Note: the PDK is modified. The flow below ran on IHP SG13G2 with a modified .lib file, in which the cells' delays, pin capacitances and power were randomly rescaled. The results are therefore not those of the original IHP SG13G2. The other PDK files (.lef, .gds, wire RC) are unchanged.

### src/rtl/wb_stage.sv
// wb_stage -- MEM/WB pipeline register and write-back stage.
//
// The MEM-stage instruction is captured into the MEM/WB register. The
// register-file write port is then driven from that register with no
// further latency. Load data arrives from a synchronous data memory in
// the same cycle the load sits in WB. It is byte/half selected and sign-
// or zero-extended here. The stage also counts retired instructions.
//
// Ports
//   clk, rst_n        clock (rising edge), asynchronous active-low reset
//   stall             hold the MEM/WB register
//   flush             turn the incoming instruction into a bubble
//   mem_*             MEM-stage instruction fields
//   dmem_rdata        synchronous data-memory read word (valid in WB)
//   wb_valid, wb_rd,
//   wb_reg_write,
//   wb_data           register-file write port / forwarding source
//   instret           retired-instruction counter (wraps)
module wb_stage #(
    parameter int XLEN  = 32,
    parameter int CNT_W = 64
) (
    input  logic             clk,
    input  logic             rst_n,
    input  logic             stall,
    input  logic             flush,
    input  logic             mem_valid,
    input  logic [XLEN-1:0]  mem_alu_result,
    input  logic [XLEN-1:0]  mem_pc_plus4,
    input  logic [4:0]       mem_rd,
    input  logic             mem_reg_write,
    input  logic [1:0]       mem_result_src,
    input  logic [2:0]       mem_funct3,
    input  logic [XLEN-1:0]  dmem_rdata,
    output logic             wb_valid,
    output logic [4:0]       wb_rd,
    output logic             wb_reg_write,
    output logic [XLEN-1:0]  wb_data,
    output logic [CNT_W-1:0] instret
);

    typedef struct packed {
        logic            reg_write;
        logic [4:0]      rd;
        logic [XLEN-1:0] alu_result;
        logic [XLEN-1:0] pc_plus4;
        logic [1:0]      result_src;
        logic [2:0]      funct3;
    } memwb_t;

    memwb_t           r;
    logic             valid;
    logic             held;
    logic [XLEN-1:0]  hold;
    logic [CNT_W-1:0] instret_q;

    always_ff @(posedge clk or negedge rst_n) begin
        if (!rst_n) begin
            r         <= '0;
            valid     <= 1'b0;
            held      <= 1'b0;
            hold      <= '0;
            instret_q <= '0;
        end else begin
            // Flush wins over stall; data fields are don't-care on a bubble.
            if (flush)
                valid <= 1'b0;
            else if (!stall)
                valid <= mem_valid;

            if (!stall) begin
                r.reg_write  <= mem_reg_write;
                r.rd         <= mem_rd;
                r.alu_result <= mem_alu_result;
                r.pc_plus4   <= mem_pc_plus4;
                r.result_src <= mem_result_src;
                r.funct3     <= mem_funct3;
            end

            // The memory word is only guaranteed for one cycle. Freeze it
            // on the first stalled edge so a long stall keeps the
            // original value.
            if (flush || !stall)
                held <= 1'b0;
            else if (valid && !held) begin
                held <= 1'b1;
                hold <= dmem_rdata;
            end

            if (valid && !stall)
                instret_q <= instret_q + 1'b1;
        end
    end

    // Load alignment and extension
    logic [XLEN-1:0] rdata;
    logic [7:0]      ld_byte;
    logic [15:0]     ld_half;
    logic [XLEN-1:0] ld_data;

    assign rdata   = held ? hold : dmem_rdata;
    assign ld_byte = rdata[{r.alu_result[1:0], 3'b000} +: 8];
    assign ld_half = rdata[{r.alu_result[1], 4'b0000} +: 16];

    always_comb begin
        ld_data = rdata;
        case (r.funct3)
            3'b000:  ld_data = {{(XLEN-8){ld_byte[7]}}, ld_byte};
            3'b001:  ld_data = {{(XLEN-16){ld_half[15]}}, ld_half};
            3'b100:  ld_data = {{(XLEN-8){1'b0}}, ld_byte};
            3'b101:  ld_data = {{(XLEN-16){1'b0}}, ld_half};
            default: ld_data = rdata;
        endcase
    end

    always_comb begin
        wb_data = r.alu_result;
        case (r.result_src)
            2'b01:   wb_data = ld_data;
            2'b10:   wb_data = r.pc_plus4;
            default: wb_data = r.alu_result;
        endcase
    end

    assign wb_valid     = valid;
    assign wb_rd        = r.rd;
    assign wb_reg_write = valid & r.reg_write & (r.rd != 5'd0);
    assign instret      = instret_q;

endmodule

### config.mk
export PLATFORM = ihp-sg13g2
export DESIGN_NAME = wb_stage
export DESIGN_NICKNAME = d
export VERILOG_FILES = /design/src/rtl/wb_stage.sv
export SDC_FILE = /design/constraint.sdc
export NUM_CORES = 1
export LEC_CHECK = 0
export BUFFER_PORTS_ARGS = -buffer_cell sg13g2_buf_2
export CORE_UTILIZATION = 60
export DETAILED_ROUTE_END_ITERATION = 8
export GPL_ROUTABILITY_DRIVEN = 0
export LIB_FILES = /design/modified/sg13g2_stdcell_typ_1p20V_25C.lib
export PLACE_DENSITY = 0.89
export RECOVER_POWER = 50
export SLEW_MARGIN = 10
export SYNTH_ARGS = -nofsm -noshare
export SYNTH_HDL_FRONTEND = slang
export SYNTH_SLANG_ARGS = --single-unit
export TNS_END_PERCENT = 10
### constraint.sdc
create_clock -name clk -period 1.6 [get_ports clk]
set_clock_uncertainty 0.15 [all_clocks]
set_input_delay 0.32 -clock clk [delete_from_list [all_inputs] [get_ports clk]]
set_output_delay 0.32 -clock clk [all_outputs]
set_load 0.1 [all_outputs]
### ihp-sg13g2_excerpts/config.mk
# Excerpt of ihp-sg13g2/config.mk
# The design's config.mk overrides what is set with ?=.
export DONT_USE_CELLS += \
sg13g2_lgcp_1 \
sg13g2_sighold \
sg13g2_slgcp_1 \
sg13g2_dfrbp_2
export IO_PLACER_V ?= Metal2
export IO_PLACER_H ?= Metal3
export CORE_MARGIN ?= 17.5
export PLACE_DENSITY ?= 0.65
export MIN_ROUTING_LAYER    ?= Metal2
export MAX_ROUTING_LAYER    ?= Metal5
### ihp-sg13g2_excerpts/tech.lef
# Excerpt of ihp-sg13g2/lef/sg13g2_tech.lef
LAYER Metal1
  TYPE ROUTING ;
  DIRECTION HORIZONTAL ;
  PITCH 0.42 ;
  WIDTH 0.16 ;
END Metal1
LAYER Metal2
  TYPE ROUTING ;
  DIRECTION VERTICAL ;
  PITCH 0.48 ;
  WIDTH 0.20 ;
END Metal2
LAYER Metal3
  TYPE ROUTING ;
  DIRECTION HORIZONTAL ;
  PITCH 0.42 ;
  WIDTH 0.20 ;
END Metal3
LAYER Metal4
  TYPE ROUTING ;
  DIRECTION VERTICAL ;
  PITCH 0.48 ;
  WIDTH 0.20 ;
END Metal4
LAYER Metal5
  TYPE ROUTING ;
  DIRECTION HORIZONTAL ;
  PITCH 0.42 ;
  WIDTH 0.20 ;
END Metal5
# Excerpt of ihp-sg13g2/lef/sg13g2_stdcell.lef
SITE CoreSite
  CLASS CORE ;
  SIZE 0.48 BY 3.78 ;
END CoreSite
### ihp-sg13g2_excerpts/setRC.tcl
# Excerpt of ihp-sg13g2/setRC.tcl
# kohm/um and pF/um, for estimates until the routed wires are extracted.
set_layer_rc -layer Metal2 -resistance 2.53519E-03 -capacitance 1.69121E-04
set_layer_rc -layer Metal3 -resistance 1.54329E-03 -capacitance 1.82832E-04
set_layer_rc -layer Metal4 -resistance 6.31424E-04 -capacitance 1.66454E-04
set_layer_rc -layer Metal5 -resistance 6.84051E-04 -capacitance 8.57431E-05
set_wire_rc -signal -resistance 2.07259E-03 -capacitance 1.73072E-04
set_wire_rc -clock -resistance 2.48603E-03 -capacitance 1.44812E-04
### ihp-sg13g2_excerpts/modified/cells.lib
/* modified .lib: these are not the original PDK's values */
/* An excerpt, not the whole library; the values are the modified ones that the flow read. It holds,
   for a selection of cell families, the type with the most total area after synthesis of the first
   run. It also covers part of the worst setup path after synthesis of the first run. Some of that
   path's arcs have their delay table, with only the index points near the path's slews and loads.
   The other tables are samples, cut to their first index points. Other cells, attributes and tables
   are omitted. */
/* /design/modified/sg13g2_stdcell_typ_1p20V_25C.lib (modified) */
library (sg13g2_stdcell_typ_1p20V_25C) {
  delay_model : table_lookup;
  capacitive_load_unit (1,pf);
  leakage_power_unit : "1pW";
  time_unit : "1ns";
  voltage_unit : "1V";
  input_threshold_pct_fall : 50;
  input_threshold_pct_rise : 50;
  nom_voltage : 1.2;
  output_threshold_pct_fall : 50;
  output_threshold_pct_rise : 50;
  slew_lower_threshold_pct_fall : 20;
  slew_lower_threshold_pct_rise : 20;
  slew_upper_threshold_pct_fall : 80;
  slew_upper_threshold_pct_rise : 80;
  power_lut_template (POWER_7x7ds1) {
    variable_1 : input_transition_time;
    variable_2 : total_output_net_capacitance;
  }
  lu_table_template (TIMING_DELAY_7x7ds1) {
    variable_1 : input_net_transition;
    variable_2 : total_output_net_capacitance;
  }
  power_lut_template (passive_POWER_7x1ds1) {
    variable_1 : input_transition_time;
  }
  cell (sg13g2_a21oi_1) {
    area : 9.072;
    cell_leakage_power : 100.74;
    pin (Y) {
      direction : "output";
      function : "!((A1*A2)+B1)";
      timing () {
        related_pin : "A2";
        timing_sense : negative_unate;
        timing_type : combinational;
        cell_rise (TIMING_DELAY_7x7ds1) {
          index_1 ("0.0186, 0.0966, 0.174");
          index_2 ("0.0648, 0.108");
          values ( \
            "0.358016, 0.567708", \
            "0.385968, 0.595987", \
            "0.410226, 0.620279" \
          );
        }
      }
    }
    pin (A1) {
      direction : "input";
      capacitance : 0.00289336;
    }
    pin (A2) {
      direction : "input";
      capacitance : 0.00292751;
    }
    pin (B1) {
      direction : "input";
      capacitance : 0.00276316;
    }
  }
  cell (sg13g2_a21oi_2) {
    area : 14.5152;
    pin (Y) {
      direction : "output";
      function : "!((A1*A2)+B1)";
      timing () {
        related_pin : "A2";
        timing_sense : negative_unate;
        timing_type : combinational;
        cell_fall (TIMING_DELAY_7x7ds1) {
          index_1 ("0.0186, 0.0966, 0.174");
          index_2 ("0.001, 0.0468");
          values ( \
            "0.0342091, 0.115857", \
            "0.0577084, 0.147262", \
            "0.0727747, 0.174367" \
          );
        }
      }
    }
    pin (A1) {
      direction : "input";
      capacitance : 0.00558052;
    }
    pin (A2) {
      direction : "input";
      capacitance : 0.00583707;
    }
    pin (B1) {
      direction : "input";
      capacitance : 0.00541451;
    }
  }
  cell (sg13g2_and4_1) {
    area : 14.5152;
    cell_leakage_power : 141.275;
    pin (X) {
      direction : "output";
      function : "(A*B*C*D)";
      timing () {
        related_pin : "A";
        timing_sense : positive_unate;
        timing_type : combinational;
        cell_rise (TIMING_DELAY_7x7ds1) {
          index_1 ("0.0186, 0.0966");
          index_2 ("0.001, 0.0234");
          values ( \
            "0.0785103, 0.135688", \
            "0.0992634, 0.156915" \
          );
        }
      }
    }
    pin (A) {
      direction : "input";
      capacitance : 0.00239347;
    }
    pin (B) {
      direction : "input";
      capacitance : 0.00252075;
    }
    pin (C) {
      direction : "input";
      capacitance : 0.0025161;
    }
    pin (D) {
      direction : "input";
      capacitance : 0.00252414;
    }
  }
  cell (sg13g2_buf_1) {
    area : 7.2576;
    cell_leakage_power : 122.452;
    pin (X) {
      direction : "output";
      function : "A";
      timing () {
        related_pin : "A";
        timing_sense : positive_unate;
        timing_type : combinational;
        cell_rise (TIMING_DELAY_7x7ds1) {
          index_1 ("0.0186, 0.0966, 0.174");
          index_2 ("0.001, 0.0234");
          values ( \
            "0.0298205, 0.069189", \
            "0.0497846, 0.0895368", \
            "0.0622728, 0.102467" \
          );
        }
      }
    }
    pin (A) {
      direction : "input";
      capacitance : 0.00194652;
    }
  }
  cell (sg13g2_dfrbpq_1) {
    area : 48.9888;
    cell_leakage_power : 775.984;
    pin (Q) {
      direction : "output";
      function : "IQ";
      timing () {
        related_pin : "CLK";
        timing_sense : non_unate;
        timing_type : rising_edge;
        cell_rise (TIMING_DELAY_7x7ds1) {
          index_1 ("0.0186, 0.0966");
          index_2 ("0.001, 0.0234, 0.039");
          values ( \
            "0.103166, 0.146227, 0.174816", \
            "0.127963, 0.171403, 0.200068" \
          );
        }
      }
    }
    pin (CLK) {
      direction : "input";
      capacitance : 0.00321283;
      internal_power () {
        rise_power (passive_POWER_7x1ds1) {
          index_1 ("0.0186, 0.0966");
          values ( \
            "0.0186691, 0.0180162" \
          );
        }
      }
    }
    pin (D) {
      direction : "input";
      capacitance : 0.00164676;
    }
    pin (RESET_B) {
      direction : "input";
      capacitance : 0.00590053;
    }
    ff (IQ,IQN) {
      clear : "RESET_B'";
      clocked_on : "CLK";
      next_state : "D";
    }
  }
  cell (sg13g2_inv_1) {
    area : 5.4432;
    cell_leakage_power : 71.1936;
    pin (Y) {
      direction : "output";
      function : "!(A)";
      timing () {
        related_pin : "A";
        timing_sense : negative_unate;
        timing_type : combinational;
        cell_rise (TIMING_DELAY_7x7ds1) {
          index_1 ("0.0186, 0.0966");
          index_2 ("0.001, 0.0234, 0.039");
          values ( \
            "0.0123388, 0.0509381, 0.0768822", \
            "0.0239, 0.0764274, 0.103405" \
          );
        }
      }
    }
    pin (A) {
      direction : "input";
      capacitance : 0.00295347;
    }
  }
  cell (sg13g2_mux2_1) {
    area : 18.144;
    cell_leakage_power : 322.704;
    pin (X) {
      direction : "output";
      function : "(!S*A0)+(S*A1)";
      timing () {
        related_pin : "A0";
        timing_sense : positive_unate;
        timing_type : combinational;
        cell_rise (TIMING_DELAY_7x7ds1) {
          index_1 ("0.0186, 0.0966");
          index_2 ("0.001, 0.0234");
          values ( \
            "0.037326, 0.070691", \
            "0.0541046, 0.0876269" \
          );
        }
      }
      internal_power () {
        related_pin : "S";
        rise_power (POWER_7x7ds1) {
          index_1 ("0.0186, 0.0966, 0.174");
          index_2 ("0.001, 0.0234");
          values ( \
            "0.00971214, 0.0101194", \
            "0.00961441, 0.010001", \
            "0.00958103, 0.00989186" \
          );
        }
      }
    }
    pin (A0) {
      direction : "input";
      capacitance : 0.00266933;
    }
    pin (A1) {
      direction : "input";
      capacitance : 0.00276923;
    }
    pin (S) {
      direction : "input";
      capacitance : 0.0048483;
    }
  }
  cell (sg13g2_nand2_1) {
    area : 7.2576;
    cell_leakage_power : 149.492;
    pin (Y) {
      direction : "output";
      function : "!(A*B)";
      timing () {
        related_pin : "A";
        timing_sense : negative_unate;
        timing_type : combinational;
        cell_rise (TIMING_DELAY_7x7ds1) {
          index_1 ("0.0186, 0.0966, 0.174");
          index_2 ("0.001, 0.0234");
          values ( \
            "0.0159026, 0.0608022", \
            "0.0305939, 0.0906591", \
            "0.0379255, 0.114316" \
          );
        }
      }
    }
    pin (A) {
      direction : "input";
      capacitance : 0.00227988;
    }
    pin (B) {
      direction : "input";
      capacitance : 0.00235271;
    }
  }
  cell (sg13g2_nor3_1) {
    area : 9.072;
    pin (Y) {
      direction : "output";
      function : "!(A+B+C)";
      timing () {
        related_pin : "B";
        timing_sense : negative_unate;
        timing_type : combinational;
        cell_rise (TIMING_DELAY_7x7ds1) {
          index_1 ("0.0186, 0.0966");
          index_2 ("0.001, 0.0234");
          values ( \
            "0.0413707, 0.156696", \
            "0.0559601, 0.173359" \
          );
        }
      }
    }
    pin (A) {
      direction : "input";
      capacitance : 0.00252922;
    }
    pin (B) {
      direction : "input";
      capacitance : 0.0025387;
    }
    pin (C) {
      direction : "input";
      capacitance : 0.00243496;
    }
  }
  cell (sg13g2_nor4_2) {
    area : 21.7728;
    cell_leakage_power : 273.363;
    pin (Y) {
      direction : "output";
      function : "!(A+B+C+D)";
    }
    pin (A) {
      direction : "input";
      capacitance : 0.00483746;
    }
    pin (B) {
      direction : "input";
      capacitance : 0.00480241;
    }
    pin (C) {
      direction : "input";
      capacitance : 0.00476453;
    }
    pin (D) {
      direction : "input";
      capacitance : 0.00464853;
    }
  }
  cell (sg13g2_o21ai_1) {
    area : 9.072;
    cell_leakage_power : 141.837;
    pin (Y) {
      direction : "output";
      function : "!((A1+A2)*B1)";
      timing () {
        related_pin : "A1";
        timing_sense : negative_unate;
        timing_type : combinational;
        cell_fall (TIMING_DELAY_7x7ds1) {
          index_1 ("0.0186, 0.0966");
          index_2 ("0.001, 0.0234");
          values ( \
            "0.0329033, 0.100383", \
            "0.0519807, 0.125354" \
          );
        }
      }
    }
    pin (A1) {
      direction : "input";
      capacitance : 0.00293325;
    }
    pin (A2) {
      direction : "input";
      capacitance : 0.00290632;
    }
    pin (B1) {
      direction : "input";
      capacitance : 0.00279238;
    }
  }
  cell (sg13g2_or2_1) {
    area : 9.072;
    cell_leakage_power : 158.555;
    pin (X) {
      direction : "output";
      function : "(A+B)";
      timing () {
        related_pin : "A";
        timing_sense : positive_unate;
        timing_type : combinational;
        cell_rise (TIMING_DELAY_7x7ds1) {
          index_1 ("0.0186, 0.0966, 0.174");
          index_2 ("0.001, 0.0234, 0.039");
          values ( \
            "0.0293107, 0.0636173, 0.0862025", \
            "0.0486358, 0.0832146, 0.105827", \
            "0.0610984, 0.0961293, 0.118721" \
          );
        }
      }
    }
    pin (A) {
      direction : "input";
      capacitance : 0.00271563;
    }
    pin (B) {
      direction : "input";
      capacitance : 0.00252683;
    }
  }
  cell (sg13g2_xnor2_1) {
    area : 14.5152;
    cell_leakage_power : 229.825;
    pin (Y) {
      direction : "output";
      function : "!(A^B)";
      timing () {
        related_pin : "A";
        timing_sense : non_unate;
        timing_type : combinational;
        cell_rise (TIMING_DELAY_7x7ds1) {
          index_1 ("0.0186, 0.0966, 0.174");
          index_2 ("0.001, 0.0234, 0.039");
          values ( \
            "0.0364454, 0.124898, 0.185152", \
            "0.0548983, 0.146451, 0.206949", \
            "0.0663616, 0.165066, 0.226087" \
          );
        }
      }
      internal_power () {
        related_pin : "B";
        rise_power (POWER_7x7ds1) {
          index_1 ("0.0186, 0.0966, 0.174");
          index_2 ("0.001, 0.0234, 0.039");
          values ( \
            "0.00851149, 0.00847611, 0.00828301", \
            "0.00815069, 0.00831938, 0.00827839", \
            "0.00815666, 0.00833429, 0.00827545" \
          );
        }
      }
    }
    pin (A) {
      direction : "input";
      capacitance : 0.00494718;
    }
    pin (B) {
      direction : "input";
      capacitance : 0.00447771;
    }
  }
}
The following results are with the modified .lib, not the original.
==> Use of the excerpt's cells after synthesis of the first run <==
{ "synth_cell_usage": {"columns": ["cell_type", "n", "area_um2"], "rows": [
  ["dfrbpq_1", 173, 8475.1],
  ["mux2_1", 173, 3138.9],
  ["xnor2_1", 45, 653.2],
  ["buf_1", 49, 355.6],
  ["nand2_1", 49, 355.6],
  ["o21ai_1", 37, 335.7],
  ["a21oi_1", 35, 317.5],
  ["or2_1", 32, 290.3],
  ["nor4_2", 7, 152.4],
  ["nor3_1", 11, 99.8],
  ["and4_1", 6, 87.1],
  ["inv_1", 16, 87.1],
  ["a21oi_2", 2, 29.0],
  ["types not in the excerpt (18)", 150, 1884.8],
  ["all cells", 785, 16262.1]
]} }

==> Worst setup path after synthesis of the first run, arc by arc <==
OpenSTA, ideal clock, no wires.
{ "synth_launch": {"kind": "input -> output", "input_arrival_ns": 0.3200} }
{ "synth_arcs": {"columns": ["cell_type", "pins", "edges", "input_transition_ns", "load_cap_pF", "arc_delay_ns"], "rows": [
  ["mux2_1", "A0->X", "rise->rise", 0.0000, 0.0057, 0.0403],
  ["o21ai_1", "A1->Y", "rise->fall", 0.0197, 0.0026, 0.0378],
  ["nor3_1", "B->Y", "fall->rise", 0.0253, 0.0084, 0.0811],
  ["a21oi_2", "A2->Y", "rise->fall", 0.0833, 0.0233, 0.0967],
  ["a21oi_1", "A2->Y", "fall->rise", 0.0754, 0.1000, 0.5494]
]} }
{ "synth_path_end": {"arrival_ns": 1.1254, "required_time_ns": 1.1300, "slack_ns": 0.0046} }

The following results are with the modified .lib, not the original.
==> results.txt, run 1 <==
footprint of the multi-input gates: 7130 sq um
max_cap viols: 0
share of cells above drive strength 1: 0.263
Core ar.: 26700 sq um
worst slew pin tran: 0.341 ns
CTS tree: done
pins over their fanout limit: 1
WP data required: 1.13 ns
Synth cell types: 31
Layout area overhead: 22.9%
final WL: 35.8 mm
largest net degree at the start of global routing: 17
die height: 200 um
Yosys warnings: 1
RSZ-0062 raised after global routing: no
Main synth FF type: dfrbpq_1
# IOs: 215
CP max-delay cell: o21ai_1
R2R cell count: 6
Sink Count: 173
Synth area leaders: dfrbpq_1 (52%), mux2_1 (19%), xnor2_1 (4.0%)
fin. max-slew vios: 0
PortBufs: 214
switch share: 0.156
Max IR drop VDD: 11.6 mV
final instance area: 20000 sq um
antenna violations before repair: 0
Final Hold Viols: 0
top-area cell type share of the netlist area: 0.521
vias post-DR: 7104
status: complete, but fails checks
crit path launch type: flip-flop
Syn Nets: 897
area leader, netlist: dfrbpq_1
tap cells: 0
nets@finish: 1187
Synth Instances: 785
clock-pin slew on the worst setup and hold paths: 0.02 ns
hold path start: instret[63]
GRT Overall Usage: 0.117
vias in the first global route: 7294
worst reg2reg endpoint: instret[58]
failing checks: fanout limit
routed len/inst: 33.0 um
Pleak: 786 nW
sequential share of the synthesized area: 0.521
Max Clk Rate: 0.657 GHz
1st-pass router iterations: 5
Gate power share: 0.115
Rows: 43
Sequential Power Share: 0.572
CP Capture Type: output pin
Critical Path AT: 1.05 ns
Clock Path Buffers: 3
Hold EP: instret[63]
Clk pwr share: 0.313
Residual DRC: 0
Chip Width: 200 um
FF+latch area: 8480 sq um
#FFs+latches synth: 173
dpl hpwl: 27.5 mm
r2r startpoint: instret[2]
root buffer cell: buf_8
area post-placement: 18300 sq um
top cells by count, synth: dfrbpq_1 (173), mux2_1 (173), buf_1 (49), nand2_1 (49), xnor2_1 (45)
crit-path cells: inv_1, nor2_1, o21ai_1, a221oi_1, a21oi_1, buf_2
syn_area_per_cell: 20.7 sq um
initial core utilization: 0.609
worst-path maximum fanout: 7
CTS buffer count: 49
Crit path max-delay family: compound AO/OA/AOI/OAI gates
DR iter-0 viols: 465
Internal: 16.2 mW
die area: 39900 sq um
Skew-Pair Late Insertion Delay: 0.20 ns
grt ovf: 0
Switch Pwr: 2.99 mW
PD cells: 959 nW/um^2
post-layout minimum cycle time: 1.52 ns
Vias/cell: 6.54
# setup viols final: 0
Fin Setup TNS: 0 ns
Ant. Diodes: 0
Slew HR: 0.864
H-Tree Level Count: 5
Final Cycle Share: 0.951
min-delay worst type: flip-flop to flip-flop
Buf/Inv on CP: 2
Final ANT Viol Nets: 0
first-pass GRT wire length: 52.9 mm
hold-critical path depth: 1
flop2flop setup slack: 0.37 ns
fill cell count: 1000
CP max stage delay: 0.23 ns
Setup crit start: r[37]
cell area after synthesis: 16300 sq um
crit path kind: flip-flop to output pin
[final cells by class]
type | count | share of cell area
inverter | 16 | 0.00436
multi-input combinational | 531 | 0.357
sequential | 173 | 0.424
clock buffer | 62 | 0.0847
timing repair buffer | 304 | 0.130
[flip-flops by register name, indices dropped and copies added, names as in the netlist]
register,cells
hold,32
wb_rd,5
held,1
r,70
instret,64
wb_valid,1
[metal layers]
layer   share of wire  GRT usage  routed length (um)  vias up
Metal2           0.53      0.303               19100     3327
Metal3           0.42      0.174               15200      246
Metal1              -          -                   -     3527
Metal5        0.00047          0                  17        -
Metal4          0.041    0.00467                1480        4
[worst register-to-register path, stage delays in order, from the launching register on]
cell	delay (ns)
dfrbpq_1	0.14
nand3_1	0.14
nor3_1	0.20
nand4_1	0.23
buf_1	0.12
nor4_1	0.09
xnor2_1	0.07
[worst max-delay path by stage]
stage,endpoint,slack (ns),cells after the start
CTS,wb_data[10],0.009,7
detailed placement,wb_data[15],0.18,7
global route,wb_data[10],0.006,7
floorplan,wb_data[15],0.005,5
global placement,wb_data[15],0.19,7
finish,wb_data[6],0.08,6
[cells in the final DEF, fill, tap and decap left out]
master / synthesis / routed
a21oi_1: 35 / 35
a21oi_2: 2 / 2
a221oi_1: 7 / 7
a22oi_1: 9 / 9
and2_1: 5 / 5
and3_1: 2 / 2
and4_1: 6 / 6
buf_1: 49 / 89
buf_16: 0 / 16
buf_2: 11 / 214
buf_4: 2 / 14
buf_8: 3 / 33
dfrbpq_1: 173 / 172
dfrbpq_2: 0 / 1
inv_1: 16 / 16
mux2_1: 173 / 173
mux4_1: 9 / 9
nand2_1: 49 / 49
nand2b_1: 2 / 2
nand3_1: 26 / 26
nand3b_1: 2 / 2
nand4_1: 19 / 19
nor2_1: 17 / 17
nor2b_1: 4 / 4
nor3_1: 11 / 12
nor4_1: 10 / 11
nor4_2: 7 / 6
o21ai_1: 37 / 37
or2_1: 32 / 32
or3_1: 2 / 2
xnor2_1: 45 / 45
xor2_1: 19 / 19
[per-stage QoR]
step / hold slack [ns] / util / setup slack, ns / power (mW) / std cells
after detailed placement: 0.0210 / 0.686 / 0.182 / 13.2 / 1022
after CTS: 0.0240 / 0.749 / 0.00869 / 19.2 / 1084
after global placement: 0.0226 / 0.686 / 0.192 / 13.1 / 1022
final: 0.0229 / 0.749 / 0.0779 / 19.2 / 1086
after floorplan: 0.0235 / - / 0.00463 / 12.5 / 785
after global routing: 0.0304 / 0.749 / 0.00585 / 19.5 / 1086
[power by group through the flow]
stage	combinational (mW)	sequential (mW)	clock, mW
2_1_floorplan	1.42	11.1	0
3_3_place_gp	2.15	11.0	0
3_5_place_dp	2.17	11.0	0
4_1_cts	2.19	11.0	6.01
5_1_grt	2.30	11.0	6.20
6_report	2.20	11.0	6.00
[logic make-up after synthesis]
logic type | share of synthesized area
AOI/OAI and AO/OA | 0.0542
xor gates and xnor gates | 0.0571
buffers and inverters | 0.0395
DFF | 0.521
muxes | 0.214
and+or+nand+nor | 0.114
[repair_timing]
action,in CTS,in global routing
setup buffers,0,2
setup endpoints to repair,0,20
resized for setup,0,2
hold buffers,0,0
(Power assumes the default switching activity.)
==> run 2: changes to the inputs <==
- ABC_AREA: default -> 1
- CORE_UTILIZATION: 60 -> 59
- PLACE_DENSITY: 0.89 -> 0.88
The following results are with the modified .lib, not the original.
==> results.txt, run 2 <==
status: complete, but fails checks
failing checks: fanout limit
Fin Hold WS: 0.0330 ns (+0.0101 ns)
crit path launch type: flip-flop
Main synth FF type: dfrbpq_1
Layout area overhead: 26.5%
Ant. Diodes: 0 (unchanged)
Chip Width: 199 um (-0.23%)
PD cells: 949 nW/um^2 (-1.1%)
CP Capture Type: output pin
dpl hpwl: 28.7 mm (+4.4%)
FF+latch area: 8480 sq um (unchanged)
vias in the first global route: 8038 (+10%)
clock-pin slew on the worst setup and hold paths: 0.02 ns (about the same)
area leader, netlist: dfrbpq_1
pins over their fanout limit: 1 (unchanged)
Clock Path Buffers: 3 (unchanged)
H-Tree Level Count: 5 (unchanged)
syn_area_per_cell: 15.1 sq um (-27%)
Core ar.: 26600 sq um (-0.29%)
Sink Count: 173 (unchanged)
WP data required: 1.13 ns (about the same)
commonest non-fill, non-tap cells in the layout: buf_2 (192), inv_1 (183), dfrbpq_1 (172)
Max IR drop VDD: 34.4 mV (+200%)
worst-path maximum fanout: 7 (unchanged)
Yosys warnings: 1 (unchanged)
top-count cell post-synth: inv_1
share of cells above drive strength 1: 0.226 (-0.0372)
DR iter-0 viols: 618 (+33%)
root buffer cell: buf_8
final setup margin: 0.0409 ns (-0.0370 ns)
Skew-Pair Late Insertion Delay: 0.20 ns (about the same)
Rows: 43 (unchanged)
Fin Setup TNS: 0 ns (unchanged)
# IOs: 215 (unchanged)
Slew HR: 0.887 (+0.0228)
final WL: 37.2 mm (+3.8%)
Final ANT Viol Nets: 0 (unchanged)
Synth cell types: 30 (-3.2%)
#FFs+latches synth: 173 (unchanged)
largest net degree at the start of global routing: 17 (unchanged)
grt ovf: 0 (unchanged)
GRT Overall Usage: 0.121 (+0.00443)
# setup viols final: 0 (unchanged)
Synth area leaders: dfrbpq_1 (53%), nand2_1 (6.9%), o21ai_1 (6.4%)
top-area cell type share of the netlist area: 0.533 (+0.0118)
Critical Path AT: 1.09 ns (+0.04 ns)
tap cells: 0 (unchanged)
DP Cell Count: 1317 (+29%)
vias post-DR: 8232 (+16%)
Finished Layout Cells: 1384 (+27%)
nets@finish: 1485 (+25%)
Vias/cell: 5.95 (-9.1%)
sequential share of the synthesized area: 0.533 (+0.0118)
Max Clk Rate: 0.641 GHz (-2.4%)
Syn Nets: 1168 (+30%)
CTS tree: done
PortBufs: 214 (unchanged)
post-layout minimum cycle time: 1.56 ns (+0.0370 ns)
initial core utilization: 0.598 (-0.0118)
routed len/inst: 26.9 um (-19%)
fin. max-slew vios: 0 (unchanged)
die height: 199 um (-0.23%)
max_cap viols: 0 (unchanged)
CTS buffer count: 49 (unchanged)
antenna violations before repair: 0 (unchanged)
Reg with most FFs: r
Residual DRC: 0 (unchanged)
worst slew pin tran: 0.283 ns (-0.0572 ns)
top cells by count, synth: inv_1 (184), dfrbpq_1 (173), nand2_1 (151), nor2_1 (114), o21ai_1 (113)
Final Cycle Share: 0.974 (+0.0231)
min-delay worst type: flip-flop to flip-flop
most common cell after layout, fill and taps aside: buf_2
Synth Instances: 1056 (+35%)
Pleak: 748 nW (-4.9%)
footprint of the multi-input gates: 5990 sq um (-16%)
die area: 39700 sq um (-0.47%)
1st-pass router iterations: 4 (-1)
fill cell count: 1072 (+7.2%)
crit path kind: flip-flop to output pin
RSZ-0062 raised after global routing: yes
max reg flops: 70 (unchanged)
cell area after synthesis: 15900 sq um (-2.2%)
Final Hold Viols: 0 (unchanged)
pre-CTS WS: 0.0307 ns (-0.152 ns)
first-pass GRT wire length: 55.2 mm (+4.3%)
==> run 2: changes by cell type in the layout (fill, tap and decap cells not counted), sizes merged, moves of 18 or more <==
cell,change
a21oi,+34
inv,+171
mux2,-151
nand2,+110
nor2,+100
nor3,+31
o21ai,+76
or2,-32
xnor2,-18
==> run 2: metrics by stage <==
stage | util | power [mW] | area [sq um]
2_1_floorplan | - | 12.3 | 15900
3_3_place_gp | 0.682 | 12.9 | 18100
3_5_place_dp | 0.682 | 12.9 | 18100
4_1_cts | 0.749 | 19.0 | 19900
5_1_grt | 0.756 | 19.4 | 20100
6_report | 0.756 | 19.1 | 20100
==> run 2: where the power goes <==
| group | internal (mW) | total (mW) | switching, mW |
|---|---|---|---|
| registers | 10.7 | 10.8 | 0.141 |
| logic | 0.828 | 2.23 | 1.40 |
| clock network | 4.58 | 6.03 | 1.45 |
==> run 2: area by class of cell <==
type	instances	area share
clock buffers	62	0.0842
inverters	187	0.0512
flip-flops and latches	173	0.422
repair buffers	320	0.145
multi-input cells	642	0.298
==> run 2: metal layers <==
layer	vias up	wire length, um	GRT usage
Metal5	-	0	0
Metal4	0	2380	0.00213
Metal3	338	15500	0.182
Metal2	3777	19300	0.316
Metal1	4117	-	-
==> run 2: critical path, stage by stage (launching register included) <==
cell and delay (ns):
dfrbpq_2 0.15, buf_1 0.08, buf_1 0.08, o21ai_1 0.08, o21ai_1 0.12, nand2b_1 0.07, a21oi_1 0.05, a221oi_1 0.12
inv_1 0.04, buf_2 0.11
==> run 2: logic make-up (layout without fill, tap and decap cells) <==
kind of cell,after synthesis,in the layout,synth area share
AO/OA/AOI/OAI,202,202,0.119
XOR/XNOR,39,39,0.0356
buffers and inverters,241,569,0.0920
flip-flops,173,173,0.533
multiplexers,22,22,0.0251
AND/OR/NAND/NOR,379,379,0.195
==> run 2: worst paths after layout <==
| path | from | endpoint | slack, ns | depth (start not counted) |
|---|---|---|---|---|
| max | held | wb_data[4] | 0.04 | 9 |
| min | r[12] | r[12] | 0.03 | 1 |
| max reg2reg | wb_valid | instret[62] | 0.14 | 11 |
| min reg2reg | r[12] | r[12] | 0.03 | 1 |
| max in group asynchronous | rst_n | r[11] | 0.67 | 4 |
| min in group asynchronous | rst_n | instret[10] | 0.32 | 2 |
==> run 2: repair_timing <==
| action | CTS | global route |
|---|---|---|
| hold buffers | 0 | 0 |
| gates resized for setup | 19 | 29 |
| setup endpoints to repair | 17 | 31 |
| setup buffers | 0 | 5 |
| pin swaps | 0 | 5 |
==> run 3: changes to the inputs <==
- CELL_PAD_IN_SITES_DETAIL_PLACEMENT: default -> 0
- CELL_PAD_IN_SITES_GLOBAL_PLACEMENT: default -> 1
- CORE_UTILIZATION: 59 -> 46
- PLACE_DENSITY: 0.88 -> default
- PLACE_DENSITY_LB_ADDON: default -> 0.1
The following results are with the modified .lib, not the original.
==> results.txt, run 3 (synthesis gave the netlist of run 2 again) <==
post-layout minimum cycle time: 1.54 ns (-0.0189 ns)
crit path launch type: flip-flop
die area: 48800 sq um (+23%)
Sink Count: 173 (unchanged)
Final Cycle Share: 0.963 (-0.0118)
first-pass GRT wire length: 54.4 mm (-1.5%)
# IOs: 215 (unchanged)
Finished Layout Cells: 1389 (+0.36%)
final setup margin: 0.0598 ns (+0.0189 ns)
GRT Overall Usage: 0.0977 (-0.0236)
1st-pass router iterations: 4 (unchanged)
Layout area overhead: 26.9%
status: complete, but fails checks
Buf/Inv on CP: 6 (+2)
CTS buffer count: 49 (unchanged)
# setup viols final: 0 (unchanged)
H-Tree Level Count: 5 (unchanged)
grt ovf: 0 (unchanged)
hold-critical path depth: 1 (unchanged)
antenna violations before repair: 0 (unchanged)
worst-path maximum fanout: 8 (+1)
routed len/inst: 25.9 um (-3.4%)
hold path start: instret[63]
CTS tree: done
failing checks: fanout limit
Ant. Diodes: 0 (unchanged)
Core ar.: 33600 sq um (+26%)
area post-placement: 18200 sq um (about the same)
Hold EP: instret[63]
final WL: 36.0 mm (-3.1%)
tap cells: 0 (unchanged)
root buffer cell: buf_8
Reg with most FFs: r
PD cells: 943 nW/um^2 (-0.55%)
pins over their fanout limit: 1 (unchanged)
WP data required: 1.13 ns (about the same)
Skew-Pair Late Insertion Delay: 0.20 ns (about the same)
Slew HR: 0.905 (+0.0180)
largest net degree at the start of global routing: 17 (unchanged)
Vias/cell: 5.46 (-8.3%)
DP Cell Count: 1317 (unchanged)
Crit path max-delay family: buffers and inverters
Final Hold Viols: 0 (unchanged)
final instance area: 20200 sq um (+0.38%)
R2R cell count: 19 (+8)
worst reg2reg endpoint: instret[26]
share of cells above drive strength 1: 0.232 (+0.00567)
min-delay worst type: flip-flop to flip-flop
PortBufs: 214 (unchanged)
worst slew pin tran: 0.238 ns (-0.0452 ns)
CP max-delay cell: dfrbpq_2
vias in the first global route: 8074 (+0.45%)
Rows: 48 (+12%)
RSZ-0062 raised after global routing: yes
dpl hpwl: 29.2 mm (+1.8%)
fin. max-slew vios: 0 (unchanged)
vias post-DR: 7579 (-7.9%)
clock-pin slew on the worst setup and hold paths: 0.02 ns (about the same)
Max IR drop VDD: 13.0 mV (-62%)
Top cell by count, worst path: buf_2
CP max stage delay: 0.15 ns (about the same)
crit path kind: flip-flop to output pin
Tot Pwr: 19.0 mW (-0.17%)
fill cell count: 1831 (+71%)
nets@finish: 1490 (+0.34%)
Clock Path Buffers: 3 (unchanged)
CP Capture Type: output pin
max_cap viols: 0 (unchanged)
die height: 221 um (+11%)
Chip Width: 221 um (+11%)
r2r startpoint: wb_valid
Critical Path AT: 1.07 ns (-0.02 ns)
crit-path cells: buf_2, buf_1, nand2_1, o21ai_1, buf_2, nand2_1, o21ai_1, buf_2, nor2_1, a21oi_1, a21oi_1, nor3_1, inv_1, buf_4
Max Clk Rate: 0.649 GHz (+1.2%)
Residual DRC: 0 (unchanged)
Final ANT Viol Nets: 0 (unchanged)
most common cell after layout, fill and taps aside: buf_2
DR iter-0 viols: 337 (-45%)
flop2flop setup slack: 0.20 ns (+0.06 ns)
Pleak: 1270 nW (+70%)
max reg flops: 70 (unchanged)
commonest non-fill, non-tap cells in the layout: buf_2 (196), inv_1 (184), dfrbpq_1 (172)
pre-CTS WS: 0.0686 ns (+0.0379 ns)
initial core utilization: 0.473 (-0.125)
## run 3: changes by cell type in the layout (fill, tap and decap cells not counted), sizes merged
cell	previous run	this run
buf	382	387
## run 3: layer usage
metal | track usage | up-vias | wire length, um
Metal1 | - | 4128 | -
Metal2 | 0.243 | 3368 | 19600
Metal3 | 0.156 | 83 | 15800
Metal4 | 0.00144 | 0 | 623
Metal5 | 0 | - | 0
## run 3: final cells by class
| cell class | count | area [sq um] | share of cell area |
|---|---|---|---|
| flip-flops and latches | 173 | 8480 | 0.420 |
| inverters | 187 | 1030 | 0.0509 |
| repair buffers | 325 | 2980 | 0.148 |
| multi-input cells | 642 | 6010 | 0.298 |
| clock buffers | 62 | 1690 | 0.0839 |
## run 3: worst max-delay path by stage
stage,startpoint,end,slack (ns),cells past startpoint
after floorplan,dmem_rdata[31],wb_data[7],0.09,7
after global placement,dmem_rdata[23],wb_data[17],0.1,14
after detailed placement,dmem_rdata[23],wb_data[17],0.07,14
after CTS,held,wb_data[13],0.02,11
after global routing,held,wb_data[26],-0.04,14
final,held,wb_data[14],0.06,14
## run 3: per-stage QoR
step                TNS [ns]   util  hold WS [ns]
finish                     0  0.600        0.0285
global route          -0.316  0.600        0.0365
CTS                        0  0.591        0.0271
detailed placement         0  0.540        0.0224
global placement           0  0.540        0.0198
floorplan                  0      -        0.0224
## run 3: where the power goes
part           switching, mW  total (mW)  internal, mW
combinational           1.38        2.22         0.845
clock                   1.44        6.02          4.58
sequential             0.125        10.8          10.7
total                   2.94        19.0          16.1
## run 3: what timing repair did
| item | CTS | global route |
|---|---|---|
| setup buffers | 0 | 10 |
| setup endpoints to repair | 12 | 30 |
| hold buffers | 0 | 0 |
| pin swaps | 1 | 10 |
| gates resized for setup | 6 | 44 |
| gates cloned | 0 | 0 |
| hold endpoints to repair | 0 | 0 |
